<file path="config.mk">
export PLATFORM = ihp-sg13g2
export DESIGN_NAME = cia_timer_ctrl
export DESIGN_NICKNAME = d
export VERILOG_FILES = /design/src/rtl/cia_pkg.sv /design/src/rtl/cia_timer_ctrl.sv
export SDC_FILE = /design/constraint.sdc
export NUM_CORES = 1
export LEC_CHECK = 0
export BUFFER_PORTS_ARGS = -buffer_cell sg13g2_buf_2
export CAP_MARGIN = 20
export CORE_AREA = 35 35 98 101
export DETAILED_ROUTE_END_ITERATION = 8
export DIE_AREA = 0 0 133 136
export HOLD_SLACK_MARGIN = 0.08
export PLACE_DENSITY = 0.43
export SETUP_SLACK_MARGIN = 0.1
export SYNTH_ARGS = -nofsm -noshare
export SYNTH_HDL_FRONTEND = slang
export SYNTH_SLANG_ARGS = --single-unit
</file>
<file path="constraint.sdc">
create_clock -name clk -period 0.8 [get_ports clk]
set_input_delay 0.16 -clock clk [delete_from_list [all_inputs] [get_ports clk]]
set_output_delay 0.16 -clock clk [all_outputs]
set_load 0.005 [all_outputs]
</file>
<file path="src/rtl/cia_pkg.sv">
// Shared types for the CIA interval timers and their control registers.
package cia;

   localparam int unsigned REG_W = 8;

   typedef logic [REG_W-1:0] reg8_t;

   // Bit positions inside CRA/CRB
   typedef enum logic [2:0] {
      CR_START          = 3'd0,
      CR_PBON           = 3'd1,
      CR_OUTMODE        = 3'd2,
      CR_RUNMODE        = 3'd3,
      CR_LOAD           = 3'd4,
      CR_INMODE         = 3'd5,
      CR_SPMODE_INMODE1 = 3'd6,
      CR_TODIN_ALARM    = 3'd7
   } cr_bit_e;

   // Count-event source selection
   typedef enum logic [1:0] {
      IN_PHI2   = 2'b00,
      IN_CNT    = 2'b01,
      IN_TA     = 2'b10,
      IN_TA_CNT = 2'b11
   } inmode_t;

   // Control bundle from the control register block to the timer datapath
   typedef struct packed {
      logic start;
      logic count;
      logic force_load;
      logic toggle;
   } tctrl_t;

endpackage

</file>
<file path="src/rtl/cia_timer_ctrl.sv">
// CRA/CRB control register and count sequencer for one CIA interval timer.
module cia_timer_ctrl
   import cia::*;
#(
   parameter bit TIMER_B = 1'b0
) (
   input  logic       clk,
   input  logic       res_n,
   input  logic       phi2_dn,
   input  logic       cr_w,
   input  reg8_t      data,
   input  logic       cnt,
   input  logic       ta_ufl,
   input  logic       ufl,
   output tctrl_t     ctrl,
   output reg8_t      cr,
   output logic [1:0] aux
);

   reg8_t   cr_q;
   reg8_t   cr_d;
   logic    cnt_prev_q;
   logic    load_q;
   logic    load_d;
   logic    count_q;
   logic    count_d;
   logic    start_d;
   logic    event_c;
   inmode_t inmode_c;

   // Timer A has a single INMODE bit; timer B widens it into bit 6
   always_comb begin
      inmode_c = TIMER_B ? inmode_t'(cr_q[6:5]) : inmode_t'({1'b0, cr_q[5]});
   end

   // Count-event source for the current input mode
   always_comb begin
      event_c = 1'b0;
      case (inmode_c)
         IN_PHI2:   event_c = 1'b1;
         IN_CNT:    event_c = cnt & ~cnt_prev_q;
         IN_TA:     event_c = ta_ufl;
         IN_TA_CNT: event_c = ta_ufl & cnt;
         default:   event_c = 1'b0;
      endcase
   end

   // Next register state: a write beats the one-shot auto-stop
   always_comb begin
      cr_d    = cr_q;
      load_d  = 1'b0;
      start_d = cr_q[CR_START];
      if (cr_w) begin
         cr_d           = data;
         cr_d[CR_LOAD]  = 1'b0;
         load_d         = data[CR_LOAD];
         start_d        = data[CR_START];
      end else if (ufl && cr_q[CR_RUNMODE]) begin
         cr_d[CR_START] = 1'b0;
         start_d        = 1'b0;
      end
      count_d = start_d & event_c;
   end

   // State advances only on the PHI2 falling-edge strobe
   always_ff @(posedge clk or negedge res_n) begin
      if (!res_n) begin
         cr_q       <= '0;
         cnt_prev_q <= 1'b0;
         load_q     <= 1'b0;
         count_q    <= 1'b0;
      end else if (phi2_dn) begin
         cr_q       <= cr_d;
         cnt_prev_q <= cnt;
         load_q     <= load_d;
         count_q    <= count_d;
      end
   end

   // Outputs come straight from the state flops
   always_comb begin
      ctrl            = '0;
      ctrl.start      = cr_q[CR_START];
      ctrl.count      = count_q;
      ctrl.force_load = load_q;
      ctrl.toggle     = cr_q[CR_OUTMODE];
      cr              = cr_q;
      aux             = TIMER_B ? {cr_q[CR_TODIN_ALARM], 1'b0}
                                : {cr_q[CR_TODIN_ALARM], cr_q[CR_SPMODE_INMODE1]};
   end

endmodule

</file>
-- Yosys cells after proc, flatten, opt, wreduce, memory -nomap -nowiden
Index checks and enable logic that the tools add are counted.
Widths: inputs -> output; s select.
- multiplexer cells: 4
- reduce and logical (&&, ||, !) cells: 3
- bitwise operators: 3
- operators with widths (cell ; number):
    $mux 1 ; 3
    $and 1x1->1 ; 2
    $logic_not 2->1 ; 1
    $pmux 1 s2 ; 1
    $reduce_and 2->1 ; 1
    $logic_and 1x1->1 ; 1
    $not 1->1 ; 1
- bits of input ports: 15
- logic and storage cells: 15
- output and inout port bits: 14
- register bits: 10

-- Depth between registers and ports, before layout
Gate-level depths: netlist of the first run.
- word-level depth: 4
- mapped depth: 3
- gate-level depth less buffers: 3

-- Least setup slack after synthesis of the first run
OpenSTA, ideal clock, no wires.
- kind: reg-to-reg
- start: register cr_q[0], in the netlist cr[0]
- end: register count_q
- slack: 200 ps
- path buffers: 0
- period minus slack after synthesis: 600 ps
- cell stages (with the launch flop): 4
- required time: 673 ps
- setup time: 127 ps
- arrival time: 474 ps
- cells stage by stage: dfrbpq_1 -> nor2b_1 -> a221oi_1 -> nor3_1
- longest elaborated chain between the ends: 3
- ends and longest elaborated chain (item ; line ; text):
    start: declaration ; cia_timer_ctrl.sv:20 ; reg8_t cr_q;
    start signal: assignment ; cia_timer_ctrl.sv:73 ; cr_q <= cr_d;
    $mux 1 (2 in series) ; -- ;
    $and 1x1->1 ; cia_timer_ctrl.sv:62 ; count_d = start_d & event_c;
    end signal: assignment ; cia_timer_ctrl.sv:76 ; count_q <= count_d;
    end: declaration ; cia_timer_ctrl.sv:25 ; logic count_q;
No other way between the ends.
A chain may end at the register's enable or synchronous reset.

-- Worst setup path after layout of the first run
Ends and elaborated chain as after synthesis.

==> run_results.csv, run 1 <==
group,metric,value,unit
timing,grt_setup_unrepaired,"false",
worst_setup_path,worst_path_max_delay_cell,"dfrbpq_1",
worst_setup_path,path_depth,3,
placement,dp_worst_setup_slack,0.0826,ns
worst_setup_path,end_kind,"flip-flop",
drt,drt_drc_violations_left,0,
synthesis,yosys_synthesis_warning_count,1,
worst_setup_path,crit_required,0.84,ns
synthesis,yosys_most_used_dff,"dfrbpq_1",
cts,clkTransAtPathRegs,0.06,ns
layout,finish.net_count,79,
timing,fmaxAchievable,1.52,GHz
worst_setup_path,ff2ff_setup_slack,0.14,ns
floorplan,floorplan.die_area,18100,µm²
synthesis,syn-cell-area,798,µm²
drt,vias_per_cell,4.94,
global_route,gr-usage-all-layers,1.64,%
drt,drt-total-wl,2.16,mm
layout,layout_area_growth_over_synthesis,27.7,%
layout,n_antenna_cell,0,
floorplan,initial_utilization,21.0,%
pwr,power_density,1090,nW/µm²
synthesis,synth.most_common_cell,"dfrbpq_1",
synthesis,ys_ff_latch,10,
placement,dp_hpwl,1.86,mm
cts,cts_tree,"built",
synthesis,netlist.area_leader.share,61.4,%
floorplan,floorplan.die.width,133,µm
global_route,via_count_of_the_first_global_routing_pass,334,
worst_setup_path,setup.worst_path.class,"reg2reg",
timing,final_hold_violation_count,0,
timing,timing_max_transition_violations_final,0,
layout,multi_input_comb_area,234,µm²
cts,postCtsHoldBufs,0,
floorplan,core_area,3800,µm²
global_route,total_global_routing_overflow,0,
worst_setup_path,worstReg2RegEnd,"count_q",
drt,wl_metal3,1.26,mm
global_route,first_pass_grt_wire_length,2.84,mm
worst_setup_path,critPathMaxStageDelay,0.21,ns
drt,drt_first_pass_iters,2,
placement,last_weighted_congestion_value_of_the_routability_driven_placer,0.501,
min_path,kind_of_path_behind_the_tightest_hold_check,"in2async",
worst_setup_path,worstPathCellList,"nor2b_1 -> a221oi_1 -> nor3_1",
cts,cts-root-buf,"buf_2",
global_route,maximum_number_of_pins_on_one_net_before_global_route_repair,9,
timing,totalNegativeSetupSlack,0,ns
timing,final_critical_path_setup_slack,0.143,ns
synthesis,most_frequent_cells_after_synthesis,"10 x dfrbpq_1, 7 x buf_1, 7 x mux2_1",
worst_setup_path,regToRegStartpoint,"cr[0]",
timing,fin_crit,0.657,ns
timing,finalSetupViolations,0,
worst_setup_path,worst_r2r_path_depth,3,
layout,register_area,490,µm²
drt,drt-initial-drc-count,7,
pwr,power_leakage,178,nW
synthesis,postSynthAreaPerCell,20.5,µm²
timing,drv_fanout,0,
worst_setup_path,startpoint_of_the_worst_setup_timing_path,"cr[0]",
floorplan,floorplan.rows,16,
synthesis,synth_seq_area_share,61.4,%
timing,rel_slew_slack,93.1,%
cts,clock_sink_count,10,
cts,clock_buffer_depth,2,
cts,h_tree_depth,1,
pwr,irDropWorstVdd,4.17,mV
worst_setup_path,critical_path_peak_fanout,4,
floorplan,floorplan.die.height,136,µm
floorplan,ios,29,
drt,metal2Wirelength,904,µm
timing,worst_clock_skew,0.00342,ns
worst_setup_path,critPathArrivalTime,0.70,ns
synthesis,netlist_instances,39,
drt,avgRoutedWirePerCell,34.9,µm
placement,buffer_ports.inserted,26,
layout,num-fill-cells,265,
worst_setup_path,setup.worst_path.end,"count_q",
synthesis,netlist-cell-type-count,16,
drt,ant_nets,0,
drt,route.metal4.wl,2,µm
synthesis,netlist_top_cells_area,"dfrbpq_1 61%, mux2_1 16%, buf_1 6.4%",
synthesis,synthDominantAreaCellType,"dfrbpq_1",
cts,cts_made_buffers,3,
global_route,grt_antenna_before_repair,0,
cts,clock_latency_on_the_worst_skew_pair,0.16,ns
floorplan,nWellTaps,0,
worst_setup_path,critPathBufInv,0,
timing,worst-slew-pin-transition,0.174,ns
drt,number_of_vias_after_detailed_routing,306,
status,outcome,"complete, no violations",
worst_setup_path,critical-path-top-delay-family,"flip-flops",
synthesis,mappedNetlistNets,54,
worst_setup_path,worstSetupStartpointType,"flip-flop",
cts,post_cts_resized,0,
flow_run,max_cap_violations,0,
timing,post-route-period-util,82.2,%
layout,fraction_of_layout_instances_using_a_drive_strength_above_1,50.0,%
cts,post-cts-setup-buffers,0,
## metal layers
layer | part of all wire, % | vias to the layer above | global-route usage (%)
Metal3 | 58 | 2 | 3.62
Metal5 | 0 | - | 0
Metal1 | - | 176 | -
Metal4 | 0.093 | 0 | 0
Metal2 | 42 | 128 | 2.84
## registers in the layout, summed over array words and instances, names as in the netlist
| name | cells |
|---|---|
| cnt_prev_q | 1 |
| cr | 7 |
| count_q | 1 |
| load_q | 1 |
## kinds of logic after synthesis
group	count (synthesis)	synth area share (%)
multiplexers	7	15.9
other	1	0.909
AND/OR/NAND/NOR	8	9.32
AO/OA/AOI/OAI	3	4.09
buffers and inverters	10	8.41
flip-flops	10	61.4
## metrics by stage
step	utilization [%]	instances	hold slack [ns]	instance area, µm²	power [mW]
floorplan	-	39	0.241	798	0.845
global placement	26.1	59	0.282	992	0.951
detailed placement	26.1	59	0.285	992	0.952
CTS	26.8	62	0.174	1020	1.12
global route	26.8	62	0.164	1020	1.16
finish	26.8	62	0.175	1020	1.11
## worst min-delay path by stage
stage	endpoint	cells past startpoint
floorplan	load_q	1
global placement	load_q	2
detailed placement	load_q	2
CTS	load_q	1
global route	cr[6]	2
finish	load_q	1
## report_power, final
| group | total [mW] | internal [mW] | switching [mW] |
|---|---|---|---|
| Combinational | 0.164 | 0.0996 | 0.0644 |
| Sequential | 0.769 | 0.743 | 0.0261 |
| Clock | 0.175 | 0.0746 | 0.100 |
| Total | 1.11 | 0.917 | 0.191 |
## layout by cell type, fill, tap and decap left out, drive strengths merged, types with 2 or more instances in the layout
cell type,n
dfrbpq,10
inv,3
mux2,7
nand2,2
buf,30
## final cells by class
| type | count | share of cell area (%) |
|---|---|---|
| tie cells | 1 | 0.712 |
| clock buffers | 3 | 2.67 |
| flip-flops and latches | 10 | 48.0 |
| multi-input cells | 18 | 23.0 |
| inverters | 3 | 1.60 |
| repair buffers | 27 | 24.0 |
Power figures use the tool's default switching activity.
==> inputs of run 2 (changes only) <==
--- a/config.mk
+++ b/config.mk
@@ -11,7 +11,7 @@
 export DETAILED_ROUTE_END_ITERATION = 8
 export DIE_AREA = 0 0 133 136
 export HOLD_SLACK_MARGIN = 0.08
-export PLACE_DENSITY = 0.43
+export PLACE_DENSITY = 0.42
 export SETUP_SLACK_MARGIN = 0.1
 export SYNTH_ARGS = -nofsm -noshare
 export SYNTH_HDL_FRONTEND = slang
==> run 2 against run 1 <==
Compared with the run above:
- cell count grew 1.6%
- power grew 0.78%
- fmax grew 1.3%
- register-to-register slack is essentially flat
- clock power grew 2%
- sequential share of layout area shrank 0.32 points
- global-route usage is essentially flat
- critical path depth is the same
==> run_results.csv, run 2 (synthesis gave the netlist of run 1 again) <==
group,metric,value,unit
status,outcome,"complete, no violations",
timing,final_hold_violation_count,0,
placement,placement.cell_area,992,µm²
cts,cts-root-buf,"buf_2",
drt,drt-initial-drc-count,4,
drt,number_of_vias_after_detailed_routing,321,
pwr,seq_pwr_share,69.0,%
worst_setup_path,worstSetupStartpointType,"flip-flop",
worst_setup_path,critPathMaxStageDelay,0.20,ns
cts,cts_tree,"built",
timing,drv_fanout,0,
worst_setup_path,critical_path_peak_fanout,4,
cts,postCtsHoldBufs,0,
drt,drt_drc_violations_left,0,
global_route,grt_antenna_before_repair,0,
layout,max_reg_flops,7,
timing,grt_setup_unrepaired,"true",
layout,final_common_cell,"buf_2",
timing,rel_slew_slack,92.8,%
timing,worst-slew-pin-transition,0.181,ns
worst_setup_path,regToRegStartpoint,"cr[0]",
timing,worst_clock_skew,0.00630,ns
pwr,power_leakage,177,nW
layout,multi_input_comb_area,238,µm²
placement,dp_hpwl,1.86,mm
layout,register_area,494,µm²
placement,buffer_ports.inserted,26,
floorplan,core_area,3800,µm²
cts,clkTransAtPathRegs,0.06,ns
layout,finish.net_count,80,
layout,layout_area_growth_over_synthesis,29.5,%
flow_run,max_cap_violations,0,
pwr,irDropWorstVdd,5.96,mV
floorplan,nWellTaps,0,
timing,fmaxAchievable,1.54,GHz
layout,num-fill-cells,269,
global_route,maximum_number_of_pins_on_one_net_before_global_route_repair,9,
timing,whs,0.173,ns
floorplan,floorplan.rows,16,
drt,vias_per_cell,5.10,
cts,clock_buffer_depth,2,
pwr,switching_power_total,192,µW
pwr,power_density,1080,nW/µm²
worst_setup_path,worst_path_max_delay_cell,"dfrbpq_2",
worst_setup_path,worstPathCellList,"nor2b_2 -> a221oi_1 -> nor3_1",
min_path,worstHoldStart,"data[4]",
worst_setup_path,critPathArrivalTime,0.70,ns
timing,fin_crit,0.649,ns
pwr,cellInternalPower,924,µW
cts,h_tree_depth,1,
worst_setup_path,startpoint_of_the_worst_setup_timing_path,"cr[0]",
layout,post-route-cell-area,1030,µm²
layout,utilization,27.2,%
timing,final_critical_path_setup_slack,0.151,ns
layout,fraction_of_layout_instances_using_a_drive_strength_above_1,54.0,%
floorplan,floorplan.die.width,133,µm
floorplan,floorplan.die.height,136,µm
drt,wl_metal3,1.34,mm
floorplan,floorplan.die_area,18100,µm²
cts,clock_sink_count,10,
timing,post-route-period-util,81.1,%
placement,last_weighted_congestion_value_of_the_routability_driven_placer,0.518,
drt,drt_first_pass_iters,2,
drt,metal2Wirelength,845,µm
drt,ant_nets,0,
cts,clock_latency_on_the_worst_skew_pair,0.16,ns
timing,timing_max_transition_violations_final,0,
drt,avgRoutedWirePerCell,34.6,µm
min_path,kind_of_path_behind_the_tightest_hold_check,"in2reg",
global_route,via_count_of_the_first_global_routing_pass,369,
drt,drt-total-wl,2.18,mm
cts,cts_made_buffers,3,
worst_setup_path,end_kind,"flip-flop",
floorplan,initial_utilization,21.0,%
timing,finalSetupViolations,0,
layout,n_antenna_cell,0,
global_route,gr-usage-all-layers,1.69,%
layout,leading_cell_types_in_the_layout_fill_and_taps_excluded,"30 x buf_2, 8 x dfrbpq_1, 7 x mux2_1",
pwr,p_sw_share,17.2,%
timing,totalNegativeSetupSlack,0,ns
pwr,clock_power_share,16.0,%
placement,dp_worst_setup_slack,0.0779,ns
global_route,first_pass_grt_wire_length,2.92,mm
worst_setup_path,setup.worst_path.class,"reg2reg",
floorplan,ios,29,
worst_setup_path,crit_required,0.85,ns
global_route,total_global_routing_overflow,0,
pwr,power.combinational.fraction,15.0,%
drt,route.metal4.wl,0,µm
[run 2: cell types whose count changed in the layout (fill, tap and decap cells not counted)]
| cell | before | now |
|---|---|---|
| nor2b_2 | 0 | 1 |
| dfrbpq_2 | 0 | 2 |
| dfrbpq_1 | 10 | 8 |
| buf_1 | 0 | 1 |
| nor2b_1 | 1 | 0 |
[run 2: metrics by stage]
step | std cells | power, mW
finish | 63 | 1.12
floorplan | 39 | 0.845
global placement | 59 | 0.951
global route | 63 | 1.18
CTS | 62 | 1.13
detailed placement | 59 | 0.951
[run 2: final cells by class]
| cell class | count | share of cell area (%) |
|---|---|---|
| sequential | 10 | 47.7 |
| timing repair buffer | 28 | 24.4 |
| multi-input combinational | 18 | 23.0 |
| clock buffer | 3 | 2.63 |
| inverter | 3 | 1.58 |
| tie | 1 | 0.702 |
[run 2: worst paths after layout]
check                           to  slack, ns  cells past startpoint
setup / recovery           count_q       0.15                      3
hold / removal              load_q       0.17                      3
setup reg to reg           count_q       0.15                      3
hold reg to reg             load_q       0.31                      2
max in group asynchronous    cr[2]       0.42                      2
min in group asynchronous    cr[0]       0.18                      1
[run 2: power groups by stage]
stage	combinational, mW	clock, mW	sequential, mW
floorplan	0.0706	0	0.774
global placement	0.172	0	0.778
detailed placement	0.172	0	0.779
CTS	0.172	0.190	0.769
global route	0.191	0.212	0.775
finish	0.167	0.179	0.770
[run 2: worst max-delay path: cells and delay by family, from the launching register on]
family / cells / cell delay [ns]
AO/OA/AOI/OAI: 1 / 0.17
flip-flops: 1 / 0.20
AND/OR/NAND/NOR: 2 / 0.16
[run 2: layer usage]
layer	vias up	share of wire (%)	GRT usage [%]
Metal3	0	61	3.71
Metal2	143	39	2.94
Metal1	178	-	-
Metal4	0	0	0
Metal5	-	0	0
[run 2: repair_timing]
action | CTS | global route
gates resized for setup | 0 | 3
setup buffers | 0 | 1
endpoints found under the hold margin | 0 | 0
endpoints found under the setup margin | 0 | 2
==> inputs of run 3 (changes only) <==
--- a/config.mk
+++ b/config.mk
@@ -5,6 +5,7 @@
 export SDC_FILE = /design/constraint.sdc
 export NUM_CORES = 1
 export LEC_CHECK = 0
+export ABC_AREA = 1
 export BUFFER_PORTS_ARGS = -buffer_cell sg13g2_buf_2
 export CAP_MARGIN = 20
 export CORE_AREA = 35 35 98 101
==> run 3 against run 2 <==
Compared with the run above:
- non-clock buffer count shrank 1
- register-to-register slack gained 0.06 ns
- highest routed layer is now Metal4
- critical endpoint is now ctrl[3]
- fmax grew 2.8%
- setup slack gained 0.018 ns
- clock skew shrank 0.0036 ns
- largest power group unchanged
- clock-buffer cell count is the same
==> run_results.csv, run 3 <==
group,metric,value,unit
status,outcome,"complete, no violations",
global_route,via_count_of_the_first_global_routing_pass,378,
timing,fmaxAchievable,1.58,GHz
synthesis,synthDominantAreaCellType,"dfrbpq_1",
worst_setup_path,critPathMaxStageDelay,0.22,ns
pwr,seq_pwr_share,70.2,%
placement,place.detailed.instances,63,
pwr,switching_power_total,186,µW
layout,n_antenna_cell,0,
global_route,total_global_routing_overflow,0,
global_route,first_pass_grt_wire_length,2.97,mm
pwr,irDropWorstVdd,3.97,mV
drt,ant_nets,0,
worst_setup_path,worst_path_max_delay_cell,"dfrbpq_1",
min_path,kind_of_path_behind_the_tightest_hold_check,"in2reg",
synthesis,netlist_instances,43,
synthesis,yosys_synthesis_warning_count,1,
pwr,power.combinational.fraction,14.2,%
floorplan,floorplan.rows,16,
timing,totalNegativeSetupSlack,0,ns
cts,cts_made_buffers,3,
pwr,cellInternalPower,909,µW
placement,buffer_ports.inserted,26,
floorplan,initial_utilization,21.3,%
placement,last_weighted_congestion_value_of_the_routability_driven_placer,0.519,
drt,drt-total-wl,2.22,mm
synthesis,synth.most_common_cell,"dfrbpq_1",
worst_setup_path,critPathArrivalTime,0.47,ns
pwr,power_leakage,175,nW
synthesis,syn-cell-area,809,µm²
drt,avgRoutedWirePerCell,33.7,µm
synthesis,synth_seq_area_share,60.5,%
floorplan,ios,29,
layout,fraction_of_layout_instances_using_a_drive_strength_above_1,47.0,%
synthesis,netlist-cell-type-count,12,
timing,post-route-period-util,78.9,%
synthesis,ys_ff_latch,10,
synthesis,yosys_most_used_dff,"dfrbpq_1",
layout,finish.net_count,83,
cts,post_cts_resized,0,
synthesis,netlist_top_cells_area,"dfrbpq_1 61%, mux2_1 13%, buf_1 6.3%",
cts,clock_buffer_depth,2,
layout,num-fill-cells,279,
timing,fin_crit,0.631,ns
drt,vias_per_cell,4.94,
flow_run,max_cap_violations,0,
timing,worst_clock_skew,0.00269,ns
floorplan,core_area,3800,µm²
global_route,gr-usage-all-layers,1.69,%
floorplan,nWellTaps,0,
pwr,clock_power_share,15.6,%
cts,clock_sink_count,10,
pwr,p_sw_share,16.9,%
cts,postCtsHoldBufs,0,
worst_setup_path,setup.worst_path.class,"reg2out",
layout,layout_area_growth_over_synthesis,27.1,%
timing,drv_fanout,0,
timing,timing_max_transition_violations_final,0,
global_route,maximum_number_of_pins_on_one_net_before_global_route_repair,9,
cts,cts_tree,"built",
worst_setup_path,critical_path_peak_fanout,4,
worst_setup_path,critPathBufInv,1,
global_route,grt_antenna_before_repair,0,
layout,post-route-cell-area,1030,µm²
placement,dp_hpwl,1.94,mm
cts,post-cts-setup-buffers,0,
worst_setup_path,end_kind,"primary output",
layout,leading_cell_types_in_the_layout_fill_and_taps_excluded,"29 x buf_2, 10 x dfrbpq_1, 7 x nand2_1",
cts,clock_latency_on_the_worst_skew_pair,0.16,ns
drt,drt-initial-drc-count,8,
timing,worst-slew-pin-transition,0.154,ns
timing,grt_setup_unrepaired,"false",
pwr,fin_total_pwr,1.09,mW
floorplan,floorplan.die.width,133,µm
layout,max_reg_flops,7,
cts,h_tree_depth,1,
floorplan,floorplan.die.height,136,µm
worst_setup_path,worstSetupStartpointType,"flip-flop",
worst_setup_path,crit_required,0.64,ns
floorplan,floorplan.die_area,18100,µm²
timing,finalSetupViolations,0,
drt,number_of_vias_after_detailed_routing,326,
worst_setup_path,critical-path-top-delay-family,"flip-flops",
worst_setup_path,worstPathCellList,"buf_2",
drt,drt_first_pass_iters,2,
synthesis,most_frequent_cells_after_synthesis,"10 x dfrbpq_1, 7 x buf_1, 7 x nand2_1",
cts,clkTransAtPathRegs,0.05,ns
synthesis,postSynthAreaPerCell,18.8,µm²
layout,count_of_placed_standard_cells_in_the_final_layout_fillers_left_out,66,
timing,final_hold_violation_count,0,
layout,register_area,490,µm²
synthesis,netlist.area_leader.share,60.5,%
pwr,power_density,1060,nW/µm²
timing,rel_slew_slack,93.9,%
cts,cts-root-buf,"buf_2",
layout,multi_input_comb_area,240,µm²
layout,final_common_cell,"buf_2",
drt,drt_drc_violations_left,0,
synthesis,mappedNetlistNets,58,
placement,placement.cell_area,1000,µm²
[run 3: worst paths after layout]
| path | start | end | slack, ns | depth (start not counted) |
|---|---|---|---|---|
| setup / recovery | cr[0] | ctrl[3] | 0.17 | 1 |
| hold reg to reg | load_q | load_q | 0.30 | 2 |
| min in group asynchronous | res_n | cr[1] | 0.25 | 1 |
| hold / removal | data[4] | load_q | 0.17 | 3 |
| setup reg to reg | cr[3] | count_q | 0.21 | 5 |
| max in group asynchronous | res_n | cr[5] | 0.40 | 2 |
[run 3: power by group through the flow]
stage	clock (mW)	sequential [mW]	combinational, mW
after global routing	0.194	0.774	0.178
after CTS	0.178	0.771	0.167
after global placement	0	0.779	0.166
after floorplan	0	0.774	0.0655
final	0.171	0.768	0.155
after detailed placement	0	0.781	0.166
[run 3: final cells by class]
type                            count  area share, %
Sequential cell                    10           47.6
Timing Repair Buffer               27           23.6
Multi-Input combinational cell     22           23.3
Clock buffer                        3           2.65
Inverter                            3           2.12
Tie cell                            1          0.705
[run 3: cells by family (layout without fill, tap and decap cells)]
family / count (synthesis) / after routing / synth area share [%]
buffers and inverters: 10 / 33 / 8.97
DFF: 10 / 10 / 60.5
AOI/OAI and AO/OA: 3 / 3 / 3.36
muxes: 6 / 6 / 13.5
and+or+nand+nor: 13 / 13 / 12.8
other: 1 / 1 / 0.897
[run 3: stage by stage]
step | hold slack, ns | utilization, % | worst slack [ns]
final | 0.175 | 27.1 | 0.169
after global routing | 0.171 | 27.1 | 0.115
after CTS | 0.172 | 27.1 | 0.158
after detailed placement | 0.280 | 26.3 | 0.0882
after global placement | 0.280 | 26.3 | 0.0832
after floorplan | 0.232 | - | 0.264
[run 3: routing by layer]
metal   wire, µm  share of wire [%]  global-route usage [%]  up-vias
Metal1         -                  -                       -      185
Metal2      1040                 47                    3.55      139
Metal3      1170                 53                    3.24        2
Metal4         5               0.23                       0        0
Metal5         0                  0                       0        -
